--- src/rtl/cc_poscomp_pkg.sv ---
// cc_poscomp_pkg: shared channel state encoding and compare-mode constants.
package cc_poscomp_pkg;
  typedef enum logic [1:0] {
    NO_HIT   = 2'b00,
    HIT_NEW  = 2'b01,
    HIT_HELD = 2'b10
  } state_e;
  localparam int CMP_EXACT   = 0;
  localparam int CMP_OVERLAP = 1;
endpackage

--- src/rtl/cc_poscomp_channel.sv ---
// cc_poscomp_channel: one player's match, collision FSM and optional saturating hit counter.
// The counter exists only when POSCOMP_HITCOUNT_EN is defined.
module cc_poscomp_channel
  import cc_poscomp_pkg::*;
#(
  parameter int DATAWIDTH    = 8,
  parameter int CNT_WIDTH    = 4,
  parameter int COMPARE_MODE = CMP_EXACT
) (
  input  logic                 clk_i,
  input  logic                 rst_ni,
  input  logic [DATAWIDTH-1:0] fila_i,
  input  logic [DATAWIDTH-1:0] pos_i,
  input  logic                 sample_i,
  input  logic                 clear_i,
  output logic                 hit_o,
  output logic                 event_o
`ifdef POSCOMP_HITCOUNT_EN
  ,
  output logic [CNT_WIDTH-1:0] count_o
`endif
);
  state_e state_q, state_d;
  logic   event_q, event_d, match;
  // An all-zero position means the player is absent and can never collide.
  assign match = (|pos_i) && (COMPARE_MODE == CMP_OVERLAP ? |(pos_i & fila_i) : pos_i == fila_i);
  always_comb begin
    state_d = state_q;
    event_d = 1'b0;
    if (clear_i) state_d = NO_HIT;
    else if (sample_i) begin
      state_d = !match ? NO_HIT : (state_q == NO_HIT ? HIT_NEW : HIT_HELD);
      event_d = match && state_q == NO_HIT;
    end
  end
  always_ff @(posedge clk_i) begin
    if (!rst_ni) begin
      state_q <= NO_HIT;
      event_q <= 1'b0;
    end else begin
      state_q <= state_d;
      event_q <= event_d;
    end
  end
  assign hit_o   = state_q != NO_HIT;
  assign event_o = event_q;
`ifdef POSCOMP_HITCOUNT_EN
  logic [CNT_WIDTH-1:0] count_q, count_d;
  assign count_d = (event_d && count_q != '1) ? count_q + 1'b1 : count_q;
  always_ff @(posedge clk_i) begin
    if (!rst_ni || clear_i) count_q <= '0;
    else count_q <= count_d;
  end
  assign count_o = count_q;
`endif
endmodule

--- src/rtl/cc_poscomparator_multi.sv ---
// cc_poscomparator_multi: per-player obstacle-row collision detector with sample strobe and clear.
// Define POSCOMP_HITCOUNT_EN to add the per-player saturating hit counters and count port.
module cc_poscomparator_multi
  import cc_poscomp_pkg::*;
#(
  parameter int DATAWIDTH    = 8,
  parameter int NUM_PLAYERS  = 2,
  parameter int CNT_WIDTH    = 4,
  parameter int COMPARE_MODE = CMP_EXACT
) (
  input  logic                             CC_POSCOMP_CLOCK_50,
  input  logic                             CC_POSCOMP_RESET_InLow,
  input  logic [DATAWIDTH-1:0]             CC_POSCOMP_fila_InBUS,
  input  logic [NUM_PLAYERS*DATAWIDTH-1:0] CC_POSCOMP_pos_InBUS,
  input  logic                             CC_POSCOMP_sample_In,
  input  logic                             CC_POSCOMP_clear_In,
  output logic [NUM_PLAYERS-1:0]           CC_POSCOMP_hit_OutBUS,
  output logic [NUM_PLAYERS-1:0]           CC_POSCOMP_event_OutBUS,
  output logic                             CC_POSCOMP_any_Out,
  output logic                             CC_POSCOMP_valid_Out
`ifdef POSCOMP_HITCOUNT_EN
  ,
  output logic [NUM_PLAYERS*CNT_WIDTH-1:0] CC_POSCOMP_count_OutBUS
`endif
);
  logic valid_q;
  if (NUM_PLAYERS < 1 || NUM_PLAYERS > 8 || CNT_WIDTH < 1) begin : g_bad_cfg
    $error("cc_poscomparator_multi: NUM_PLAYERS must be 1..8 and CNT_WIDTH >= 1");
  end
  for (genvar p = 0; p < NUM_PLAYERS; p++) begin : g_ch
    cc_poscomp_channel #(
      .DATAWIDTH(DATAWIDTH),
      .CNT_WIDTH(CNT_WIDTH),
      .COMPARE_MODE(COMPARE_MODE)
    ) u_ch (
      .clk_i(CC_POSCOMP_CLOCK_50),
      .rst_ni(CC_POSCOMP_RESET_InLow),
      .fila_i(CC_POSCOMP_fila_InBUS),
      .pos_i(CC_POSCOMP_pos_InBUS[p*DATAWIDTH +: DATAWIDTH]),
      .sample_i(CC_POSCOMP_sample_In),
      .clear_i(CC_POSCOMP_clear_In),
      .hit_o(CC_POSCOMP_hit_OutBUS[p]),
      .event_o(CC_POSCOMP_event_OutBUS[p])
`ifdef POSCOMP_HITCOUNT_EN
      ,
      .count_o(CC_POSCOMP_count_OutBUS[p*CNT_WIDTH +: CNT_WIDTH])
`endif
    );
  end
  // Hit bits come straight from state flops, so the OR updates on the same edge.
  assign CC_POSCOMP_any_Out = |CC_POSCOMP_hit_OutBUS;
  always_ff @(posedge CC_POSCOMP_CLOCK_50) begin
    valid_q <= CC_POSCOMP_RESET_InLow && CC_POSCOMP_sample_In && !CC_POSCOMP_clear_In;
  end
  assign CC_POSCOMP_valid_Out = valid_q;
endmodule

--- config.mk ---
export PLATFORM = ihp-sg13g2
export DESIGN_NAME = cc_poscomparator_multi
export DESIGN_NICKNAME = d
export VERILOG_FILES = /design/src/rtl/cc_poscomp_pkg.sv /design/src/rtl/cc_poscomp_channel.sv /design/src/rtl/cc_poscomparator_multi.sv
export SDC_FILE = /design/constraint.sdc
export NUM_CORES = 1
export LEC_CHECK = 0
export ABC_AREA = 1
export BUFFER_PORTS_ARGS = -buffer_cell sg13g2_buf_4
export CAP_MARGIN = 25
export CORE_AREA = 35 35 98 101
export CTS_CLUSTER_SIZE = 7
export DETAILED_ROUTE_END_ITERATION = 8
export DIE_AREA = 0 0 133 136
export SLEW_MARGIN = 20
export SYNTH_ARGS = -nofsm -noshare
export SYNTH_HDL_FRONTEND = slang
export SYNTH_SLANG_ARGS = --single-unit
--- constraint.sdc ---
create_clock -name CC_POSCOMP_CLOCK_50 -period 2 [get_ports CC_POSCOMP_CLOCK_50]
set_input_delay 0.4 -clock CC_POSCOMP_CLOCK_50 [delete_from_list [all_inputs] [get_ports CC_POSCOMP_CLOCK_50]]
set_output_delay 0.4 -clock CC_POSCOMP_CLOCK_50 [all_outputs]
set_load 0.01 [all_outputs]
==> impl_results.md, run 1 <==
* Status: finished, final reports clean
* Die height at 136 µm
* Drt via density at 4.526
* Worst r2r src: g_ch[0].u_ch.state_q[0]
* Ys Warns at 1
* Core Util, Final at 42.99%
* Dpl ws at 0.9237 ns
* First-pass GRT wire length at 4.528 mm
* DPL Wire Length at 2.853 mm
* # Taps at 0
* PnR worst setup slack at 1.022 ns
* P&R area growth vs syn at 47.46%
* DR WL/cell at 22.92 µm
* Setup violators final at 0
* Worst IR Drop VDD at 0.8592 mV
* CP startpoint: g_ch[1].u_ch.state_q[0]
* Post-detailed-route count of antenna-violating nets at 0
* CP Capture Type: output port
* Number of synthesized register bits at 7
* CORE AREA at 3803 µm²
* Worst rel slew slack at 95.48%
* Crit path required time at 1.60 ns
* Clock tree buffer depth at 2
* Ranking of synthesized cells by area: dfrbpq_1 (31%), nand2_1 (13%), nor2_1 (9.2%)
* Drt initial violations at 7
* Nets at 162
* ANT cells at 0
* Starting density of the core at 29.15%
* Startpoint Class: flop
* Die area at 18090 µm²
* PwrDens at 197.4 nW/µm²
* CTS tree: done
* RSZ-0062 raised after global routing: false
* Fraction of layout cells with a size suffix above 1 at 36.09%
* Area share of the largest cell type after synthesis at 30.93%
* Synth Instances at 94
* Antenna violations before repair at 0
* Critical path's slowest cell: dfrbpq_1
* DR pass1 iterations at 4
* CTS sink cnt at 7
* Min-Delay Path Class: flop to flop
* # rows at 16
* Worst EP arrival at 0.58 ns
* Static Leak at 144.4 nW
* Max-cap violations at 0
* Pin count of the biggest net entering global routing at 6
* Min Tclk post-route at 0.9777 ns
* Postcts setup bufs at 0
* Fin crit share at 48.89%
* Crit-path max FO at 3
* Number of max-fanout violations in the final report at 0
* Metal4 wire len at 7 µm
* Vias at 602
* Max layer used: Metal4
* GPL Wtd Cong at 0.5468
* H-tree depth at 1
* WHS at 0.3274 ns
* Worst-Skew Late Latency at 0.15 ns
* Resized Gates After CTS at 0
* Pins Over Slew Limit at 0
* Num ports at 34
* Num CTS Buffers at 3
* Setup TNS at 0 ns
* Worst-margin pin slew at 0.1133 ns
* Worst Setup Path Type: flop to output port
* CTS Root Cell: buf_2
* Synth area leader: dfrbpq_1
* Port Buffers at 33
* Crit-path max cell delay at 0.19 ns
* Syn Area/Cell at 11.79 µm²
* Seq/Total Area, Yosys at 30.93%
* Clock transition at the registers of the reported paths at 0.05 ns
* WL Metal3 at 1.861 mm
* Metal2 WL at 1.179 mm
* Post-cts hold buffer count at 0
* Synth unique cells at 18
* Post-route DRC at 0
* Maximum clock frequency at 1023 MHz
* DP Cell Count at 129
* Worst path cell trace: nor2_1 > nand2_1 > buf_4
* Worst Skew at 0.003872 ns
* Cell Count, Final, Fillers Out at 133
* Die width at 133 µm
* Netlist Area Pre-Place at 1109 µm²
* Total gr overflow at 0
* Min-delay src: g_ch[1].u_ch.state_q[0]
* Vias in the first global route at 685
* Final WL at 3.048 mm
* Overall routing resource usage at 2.358%
* Final hold vios at 0
synth_stat cells:
master and n:
nand2_1 20, nor2_1 14, inv_1 12, dfrbpq_1 7
xnor2_1 7, nor2_2 6, xor2_1 6, buf_1 4
nand2_2 4, nand2b_1 3, nand3_1 3, a21oi_1 2
inv_2 1, nor2b_1 1, nor2b_2 1, nor3_1 1
o21ai_1 1, tiehi 1
cells in the final DEF (no fill, tap or decap):
cell type,n
inv_2,1
buf_4,33
nand2b_1,3
inv_1,13
nor2b_2,1
nand3_1,3
xor2_1,6
nor2_2,6
nor2b_1,1
nand2_1,20
nor2_1,14
buf_2,3
dfrbpq_1,7
a21oi_1,2
xnor2_1,7
tiehi,7
nor3_1,1
o21ai_1,1
nand2_2,4
critical path, delay by kind of cell, from the launching register on:
family	cells	cell delay, ns
and+or+nand+nor	2	0.15
buffers and inverters	1	0.08
DFF	1	0.19
final cells by class:
type	count	area (µm²)
Multi-Input combinational cell	69	656.8
Timing Repair Buffer	33	479.0
Sequential cell	7	342.9
Tie cell	7	50.80
Clock buffer	3	27.22
Clock inverter	1	5.443
Fill cell	250	2168
Inverter	13	72.58
state kept, by name, indices dropped and copies added (netlist names):
name                  cells
g_ch.u_ch.event_o         2
CC_POSCOMP_valid_Out      1
g_ch.u_ch.state_q         4
final timing paths:
path	depth (start not counted)	endpoint	slack (ns)
setup / recovery	3	CC_POSCOMP_any_Out	1.02
hold / removal	2	g_ch[1].u_ch.state_q[0]	0.33
setup reg to reg	5	g_ch[0].u_ch.state_q[0]	1.32
hold reg to reg	2	g_ch[1].u_ch.state_q[0]	0.33
routing by layer:
metal / vias to the layer above / GRT usage, %
Metal2: 248 / 4.184
Metal1: 352 / -
Metal3: 2 / 5.101
Metal5: - / 0
Metal4: 0 / 0
report_power, final:
group          total, mW  switching [mW]  internal (mW)
registers          0.190        0.000149          0.190
logic             0.0702          0.0281         0.0421
clock network     0.0627          0.0316         0.0311
total              0.323          0.0598          0.263
metrics by stage:
stage	area, µm²	power [mW]
after floorplan	1152	0.2220
after detailed placement	1602	0.2630
after CTS	1635	0.3252
final	1635	0.3227
after global routing	1635	0.3360
after global placement	1602	0.2621
kinds of logic after synthesis:
family	synth area share, %
xor gates and xnor gates	17.02
DFF	30.93
buffers and inverters	9.165
other	0.6547
and+or+nand+nor	39.77
AOI/OAI and AO/OA	2.455
Power figures use the tool's default switching activity.
==> inputs of run 2 (changes only) <==
==> constraint.sdc (replaced) <==
create_clock -name CC_POSCOMP_CLOCK_50 -period 0.9 [get_ports CC_POSCOMP_CLOCK_50]
set_input_delay 0.18 -clock CC_POSCOMP_CLOCK_50 [delete_from_list [all_inputs] [get_ports CC_POSCOMP_CLOCK_50]]
set_output_delay 0.18 -clock CC_POSCOMP_CLOCK_50 [all_outputs]
set_load 0.01 [all_outputs]
==> run 2 against run 1 <==
Net effect: total power increased by 120%; core utilization increased by 0.19 points; first-iteration DRC count increased to 2.9 times the previous value; clock skew increased by 0.0010 ns; hold slack got worse by 0.13 ns; clock power increased by 120%; critical path depth unchanged; sequential power increased by 120%; count of clock-buffer cells in the layout unchanged; final cell count increased by 0.75%; highest routed layer unchanged.
==> impl_results.md, run 2 (synthesis gave the netlist of run 1 again) <==
* H-tree depth at 1 (unchanged)
* Port Buffers at 33 (unchanged)
* Static Leak at 144.1 nW (-0.20%)
* P&R area growth vs syn at 48.12%
* P_sw at 0.1366 mW (+130%)
* DR pass1 iterations at 4 (unchanged)
* Worst EP arrival at 0.59 ns (about the same)
* Resized Gates After CTS at 0 (unchanged)
* Worst R2R Setup Slack at 0.22 ns (-1.10 ns)
* CTS tree: done
* Crit-path max cell delay at 0.20 ns (about the same)
* Switching Fraction at 18.93% (+0.40 points)
* Min-Delay Path Class: primary input to flop
* Worst Skew at 0.004881 ns (+0.001008 ns)
* CTS sink cnt at 7 (unchanged)
* Status: finished, final reports clean
* WHS at 0.1936 ns (-0.1338 ns)
* Metal2 WL at 1.220 mm (+3.5%)
* Worst Hold Depth at 2 (unchanged)
* Worst r2r path cells at 5 (unchanged)
* Biggest register: g_ch.u_ch.state_q
* ANT cells at 0 (unchanged)
* First-pass GRT wire length at 4.802 mm (+6.1%)
* Worst IR Drop VDD at 1.012 mV (+18%)
* Total gr overflow at 0 (unchanged)
* Die height at 136 µm (unchanged)
* Postcts setup bufs at 0 (unchanged)
* Final WL at 3.162 mm (+3.7%)
* Post-cts hold buffer count at 0 (unchanged)
* Worst path cell trace: nor2_1 > nand2_1 > buf_4
* CP Capture Type: output port
* Most common cell after layout, fill and taps aside: buf_4
* DR WL/cell at 23.60 µm (+3.0%)
* PwrDens at 439.2 nW/µm² (+120%)
* CORE AREA at 3803 µm² (unchanged)
* Die area at 18090 µm² (unchanged)
* Die width at 133 µm (unchanged)
* Worst-margin pin slew at 0.1058 ns (-0.007470 ns)
* Crit-path max FO at 3 (unchanged)
* WL Metal3 at 1.874 mm (+0.70%)
* Critical path's slowest cell: dfrbpq_1
* Fin crit share at 85.92%
* PnR worst setup slack at 0.1267 ns (-0.8956 ns)
* Reg2Reg Capture Point: g_ch[0].u_ch.state_q[0]
* Nets at 163 (+0.62%)
* Worst r2r src: g_ch[0].u_ch.state_q[0]
* Drt initial violations at 20 (+13)
* Num ports at 34 (unchanged)
* RSZ-0062 raised after global routing: false
* P_int at 0.5845 mW (+120%)
* Setup TNS at 0 ns (unchanged)
* Comb power frac at 22.0% (+0.2 points)
* Min-delay src: CC_POSCOMP_sample_In
* Clock transition at the registers of the reported paths at 0.05 ns (about the same)
* Number of flip-flops in the largest register at 4 (unchanged)
* DPL Wire Length at 2.901 mm (+1.7%)
* Vias at 633 (+5.1%)
* Startpoint Class: flop
* Starting density of the core at 29.15% (unchanged)
* Clock tree buffer depth at 2 (unchanged)
* Antenna violations before repair at 0 (unchanged)
* Final hold vios at 0 (unchanged)
* Clk pwr share at 19.6% (+0.2 points)
* CTS Root Cell: buf_2
* Min Tclk post-route at 0.7733 ns
* Post-route DRC at 0 (unchanged)
* GPL Wtd Cong at 0.5463 (about the same)
* Max-cap violations at 0 (unchanged)
* Worst-Skew Late Latency at 0.15 ns (about the same)
* Commonest non-fill, non-tap cells in the layout: buf_4 (33), nand2_1 (20), nor2_1 (14), inv_1 (13)
* Number of max-fanout violations in the final report at 0 (unchanged)
* Setup violators final at 0 (unchanged)
* Num CTS Buffers at 3 (unchanged)
* Sequential Power Share at 58.5% (-0.3 points)
* Drt via density at 4.724 (+4.4%)
* Pins Over Slew Limit at 0 (unchanged)
* Crit path required time at 0.72 ns (-0.88 ns)
* Dpl ws at 0.05618 ns (-0.8675 ns)
* # rows at 16 (unchanged)
* Fill count at 245 (-2.0%)
* # Taps at 0 (unchanged)
* Overall routing resource usage at 2.529% (+0.17 points)
* Post-detailed-route count of antenna-violating nets at 0 (unchanged)
* Hold path endpoint: g_ch[0].u_ch.state_q[1]
* Worst rel slew slack at 95.78% (+0.30 points)
* Maximum clock frequency at 1293 MHz
* Vias in the first global route at 717 (+4.7%)
* Metal4 wire len at 66 µm (+840%)
* Fraction of layout cells with a size suffix above 1 at 35.82% (-0.27 points)
* Pin count of the biggest net entering global routing at 6 (unchanged)
* Worst Setup Path Type: flop to output port
-- run 2: critical path: cells and delay by family, from the launching register on --
kind | cells | cell delay, ns
DFF | 1 | 0.20
and+or+nand+nor | 2 | 0.15
buffers and inverters | 1 | 0.09
-- run 2: power groups by stage --
stage / clock network [mW] / registers, mW / logic [mW]
global placement: 0 / 0.427 / 0.156
detailed placement: 0 / 0.427 / 0.158
CTS: 0.146 / 0.421 / 0.159
global route: 0.161 / 0.421 / 0.173
finish: 0.141 / 0.422 / 0.158
floorplan: 0 / 0.428 / 0.0656
-- run 2: metal layers --
| metal | vias up | GRT usage (%) | part of all wire [%] |
|---|---|---|---|
| Metal1 | 356 | - | - |
| Metal2 | 267 | 4.817 | 39 |
| Metal3 | 10 | 5.218 | 59 |
| Metal4 | 0 | 0 | 2.1 |
| Metal5 | - | 0 | 0 |
-- run 2: stage by stage --
stage          cells  utilization [%]  instance area, µm²  total power, mW
2_1_floorplan    100                -                1152           0.4934
3_3_place_gp     130            42.32                1609           0.5833
3_5_place_dp     130            42.32                1609           0.5854
4_1_cts          134            43.18                1642           0.7261
5_1_grt          134            43.18                1642           0.7552
6_report         134            43.18                1642           0.7212
-- run 2: worst max-delay path by stage --
stage                                   startpoint                       end  slack (ns)
final                      g_ch[1].u_ch.state_q[0]        CC_POSCOMP_any_Out        0.13
after global routing       g_ch[1].u_ch.state_q[0]  CC_POSCOMP_hit_OutBUS[1]        0.06
after CTS                  g_ch[1].u_ch.state_q[0]        CC_POSCOMP_any_Out        0.11
after detailed placement  CC_POSCOMP_pos_InBUS[15]   g_ch[1].u_ch.state_q[0]        0.06
after global placement    CC_POSCOMP_fila_InBUS[0]   g_ch[0].u_ch.state_q[0]        0.06
after floorplan           CC_POSCOMP_pos_InBUS[13]   g_ch[1].u_ch.state_q[0]        0.19
-- run 2: cell type report --
class                   instances  area [µm²]  share of cell area [%]
clock inverters                 1       5.443                  0.3315
clock buffers                   3       27.22                   1.657
inverters                      13       72.58                   4.420
repair buffers                 34       486.3                   29.61
multi-input cells              69       656.8                   40.00
flip-flops and latches          7       342.9                   20.88
tie cells                       7       50.80                   3.094
==> inputs of run 3 (changes only) <==
--- a/config.mk
+++ b/config.mk
@@ -6,7 +6,7 @@
 export NUM_CORES = 1
 export LEC_CHECK = 0
 export ABC_AREA = 1
-export BUFFER_PORTS_ARGS = -buffer_cell sg13g2_buf_4
+export BUFFER_PORTS_ARGS = -buffer_cell sg13g2_buf_1
 export CAP_MARGIN = 25
 export CORE_AREA = 35 35 98 101
 export CTS_CLUSTER_SIZE = 7
==> run 3 against run 2 <==
Net effect: total power fell by 6.2%; clock power fell by 4%; sequential power barely moved; setup slack improved by 0.0080 ns; sequential share of layout area rose by 3.6 points; fmax rose by 1.0%; hold slack improved by 0.027 ns; wire length fell by 7.5%; critical path type unchanged; largest cell class unchanged; core utilization fell by 6.3 points; die area did not move.
==> impl_results.md, run 3 (synthesis gave the netlist of run 1 again) <==
* Post-DP Area at 1370 µm² (-15%)
* GPL Wtd Cong at 0.5495 (+0.59%)
* PwrDens at 482.4 nW/µm² (+9.8%)
* Postcts setup bufs at 0 (unchanged)
* Setup TNS at 0 ns (unchanged)
* Worst Hold Depth at 4 (+2)
* Crit-path max FO at 3 (unchanged)
* Nets at 163 (unchanged)
* Status: finished, final reports clean
* Vias at 595 (-6.0%)
* DR WL/cell at 21.83 µm (-7.5%)
* Final WL at 2.925 mm (-7.5%)
* Vias in the first global route at 681 (-5.0%)
* Total gr overflow at 0 (unchanged)
* Biggest register: g_ch.u_ch.state_q
* Drt initial violations at 10 (-50%)
* Starting density of the core at 29.15% (unchanged)
* Port Buffers at 33 (unchanged)
* RSZ-0062 raised after global routing: false
* # rows at 16 (unchanged)
* # Taps at 0 (unchanged)
* CP Capture Type: output port
* Worst-margin pin slew at 0.1125 ns (+0.006701 ns)
* Most common cell after layout, fill and taps aside: buf_1
* Min Tclk post-route at 0.7654 ns (-0.007972 ns)
* Hold path endpoint: CC_POSCOMP_valid_Out
* Worst Skew at 0.00002562 ns (-0.004855 ns)
* Num ports at 34 (unchanged)
* Worst IR Drop VDD at 1.558 mV (+54%)
* CTS Root Cell: buf_2
* First-pass GRT wire length at 4.442 mm (-7.5%)
* Worst-Skew Late Latency at 0.15 ns (about the same)
* Commonest non-fill, non-tap cells in the layout: buf_1 (34), nand2_1 (20), nor2_1 (14), inv_1 (13)
* Number of max-fanout violations in the final report at 0 (unchanged)
* Worst rel slew slack at 95.51% (-0.27 points)
* Die area at 18090 µm² (unchanged)
* Final Cell Area at 1403 µm² (-15%)
* Core Util, Final at 36.88% (-6.3 points)
* CORE AREA at 3803 µm² (unchanged)
* Num CTS Buffers at 3 (unchanged)
* DR pass1 iterations at 4 (unchanged)
* Number of flip-flops in the largest register at 4 (unchanged)
* Pin count of the biggest net entering global routing at 6 (unchanged)
* Setup violators final at 0 (unchanged)
* Resized Gates After CTS at 0 (unchanged)
* Startpoint Class: flop
* P&R area growth vs syn at 26.51%
* Post-detailed-route count of antenna-violating nets at 0 (unchanged)
* Worst Setup Path Type: flop to output port
* CTS tree: done
* ANT cells at 0 (unchanged)
* Fin crit share at 85.04% (-0.89 points)
* Min-delay src: CC_POSCOMP_clear_In
* CTS sink cnt at 7 (unchanged)
* H-tree depth at 1 (unchanged)
* Fraction of layout cells with a size suffix above 1 at 11.19% (-25 points)
* Crit path required time at 0.72 ns (about the same)
* Worst r2r path cells at 5 (unchanged)
* Overall routing resource usage at 2.302% (-0.23 points)
* Antenna violations before repair at 0 (unchanged)
* Clock tree buffer depth at 2 (unchanged)
* Final hold vios at 0 (unchanged)
* Post-route DRC at 0 (unchanged)
* Worst R2R Setup Slack at 0.22 ns (about the same)
* Cell Count, Final, Fillers Out at 134 (unchanged)
* Maximum clock frequency at 1307 MHz (+1.0%)
* Post-cts hold buffer count at 0 (unchanged)
* Worst EP arrival at 0.59 ns (about the same)
* Max-cap violations at 0 (unchanged)
* Clock transition at the registers of the reported paths at 0.05 ns (about the same)
* Die width at 133 µm (unchanged)
* Drt via density at 4.440 (-6.0%)
* Static Leak at 150.2 nW (+4.2%)
* Reg2Reg Capture Point: g_ch[0].u_ch.state_q[0]
* Pins Over Slew Limit at 0 (unchanged)
* Min-Delay Path Class: primary input to flop
* Die height at 136 µm (unchanged)
* Final Power at 0.6766 mW (-6.2%)
* DPL Wire Length at 2.777 mm (-4.2%)
* Worst r2r src: g_ch[0].u_ch.state_q[0]
* DP Cell Count at 130 (unchanged)
==> run 3: changes by cell type in the layout (fill, tap and decap cells not counted) <==
cell   before  now
buf_1       1   34
buf_4      33    0
==> run 3: layout make-up <==
cell class,count,area (µm²)
tie,7,50.80
inverter,13,72.58
clock inverter,1,5.443
timing repair buffer,34,246.8
sequential,7,342.9
multi-input combinational,69,656.8
clock buffer,3,27.22
fill,274,2400
==> run 3: power by group <==
group          switching (mW)  internal, mW
Clock                  0.0672        0.0690
Combinational          0.0630        0.0556
Sequential           0.000227         0.422
==> run 3: per-stage QoR <==
stage / hold WS, ns / setup WS, ns
floorplan: 0.2555 / 0.1874
global placement: 0.3130 / 0.04795
detailed placement: 0.3194 / 0.01326
CTS: 0.2162 / 0.1117
global route: 0.2217 / 0.04615
finish: 0.2206 / 0.1346
==> run 3: worst max path at each step <==
stage | from | to | cells past startpoint
final | g_ch[1].u_ch.state_q[0] | CC_POSCOMP_hit_OutBUS[1] | 3
after global routing | g_ch[1].u_ch.state_q[0] | CC_POSCOMP_any_Out | 3
after CTS | g_ch[1].u_ch.state_q[0] | CC_POSCOMP_any_Out | 3
after detailed placement | CC_POSCOMP_fila_InBUS[0] | g_ch[0].u_ch.state_q[0] | 7
after global placement | CC_POSCOMP_pos_InBUS[15] | g_ch[1].u_ch.state_q[1] | 9
after floorplan | CC_POSCOMP_pos_InBUS[13] | g_ch[1].u_ch.state_q[0] | 7
==> run 3: worst max-delay path, cell delays in order (launching register included) <==
cell	delay, ns
dfrbpq_1	0.19
nor2_1	0.08
inv_1	0.06
buf_1	0.10
==> run 3: layer usage <==
layer	vias up	GRT usage (%)	routed length (µm)	part of all wire, %
Metal5	-	0	0	0
Metal4	0	0	11	0.38
Metal3	4	4.847	1761	60
Metal2	234	4.260	1151	39
Metal1	357	-	-	-
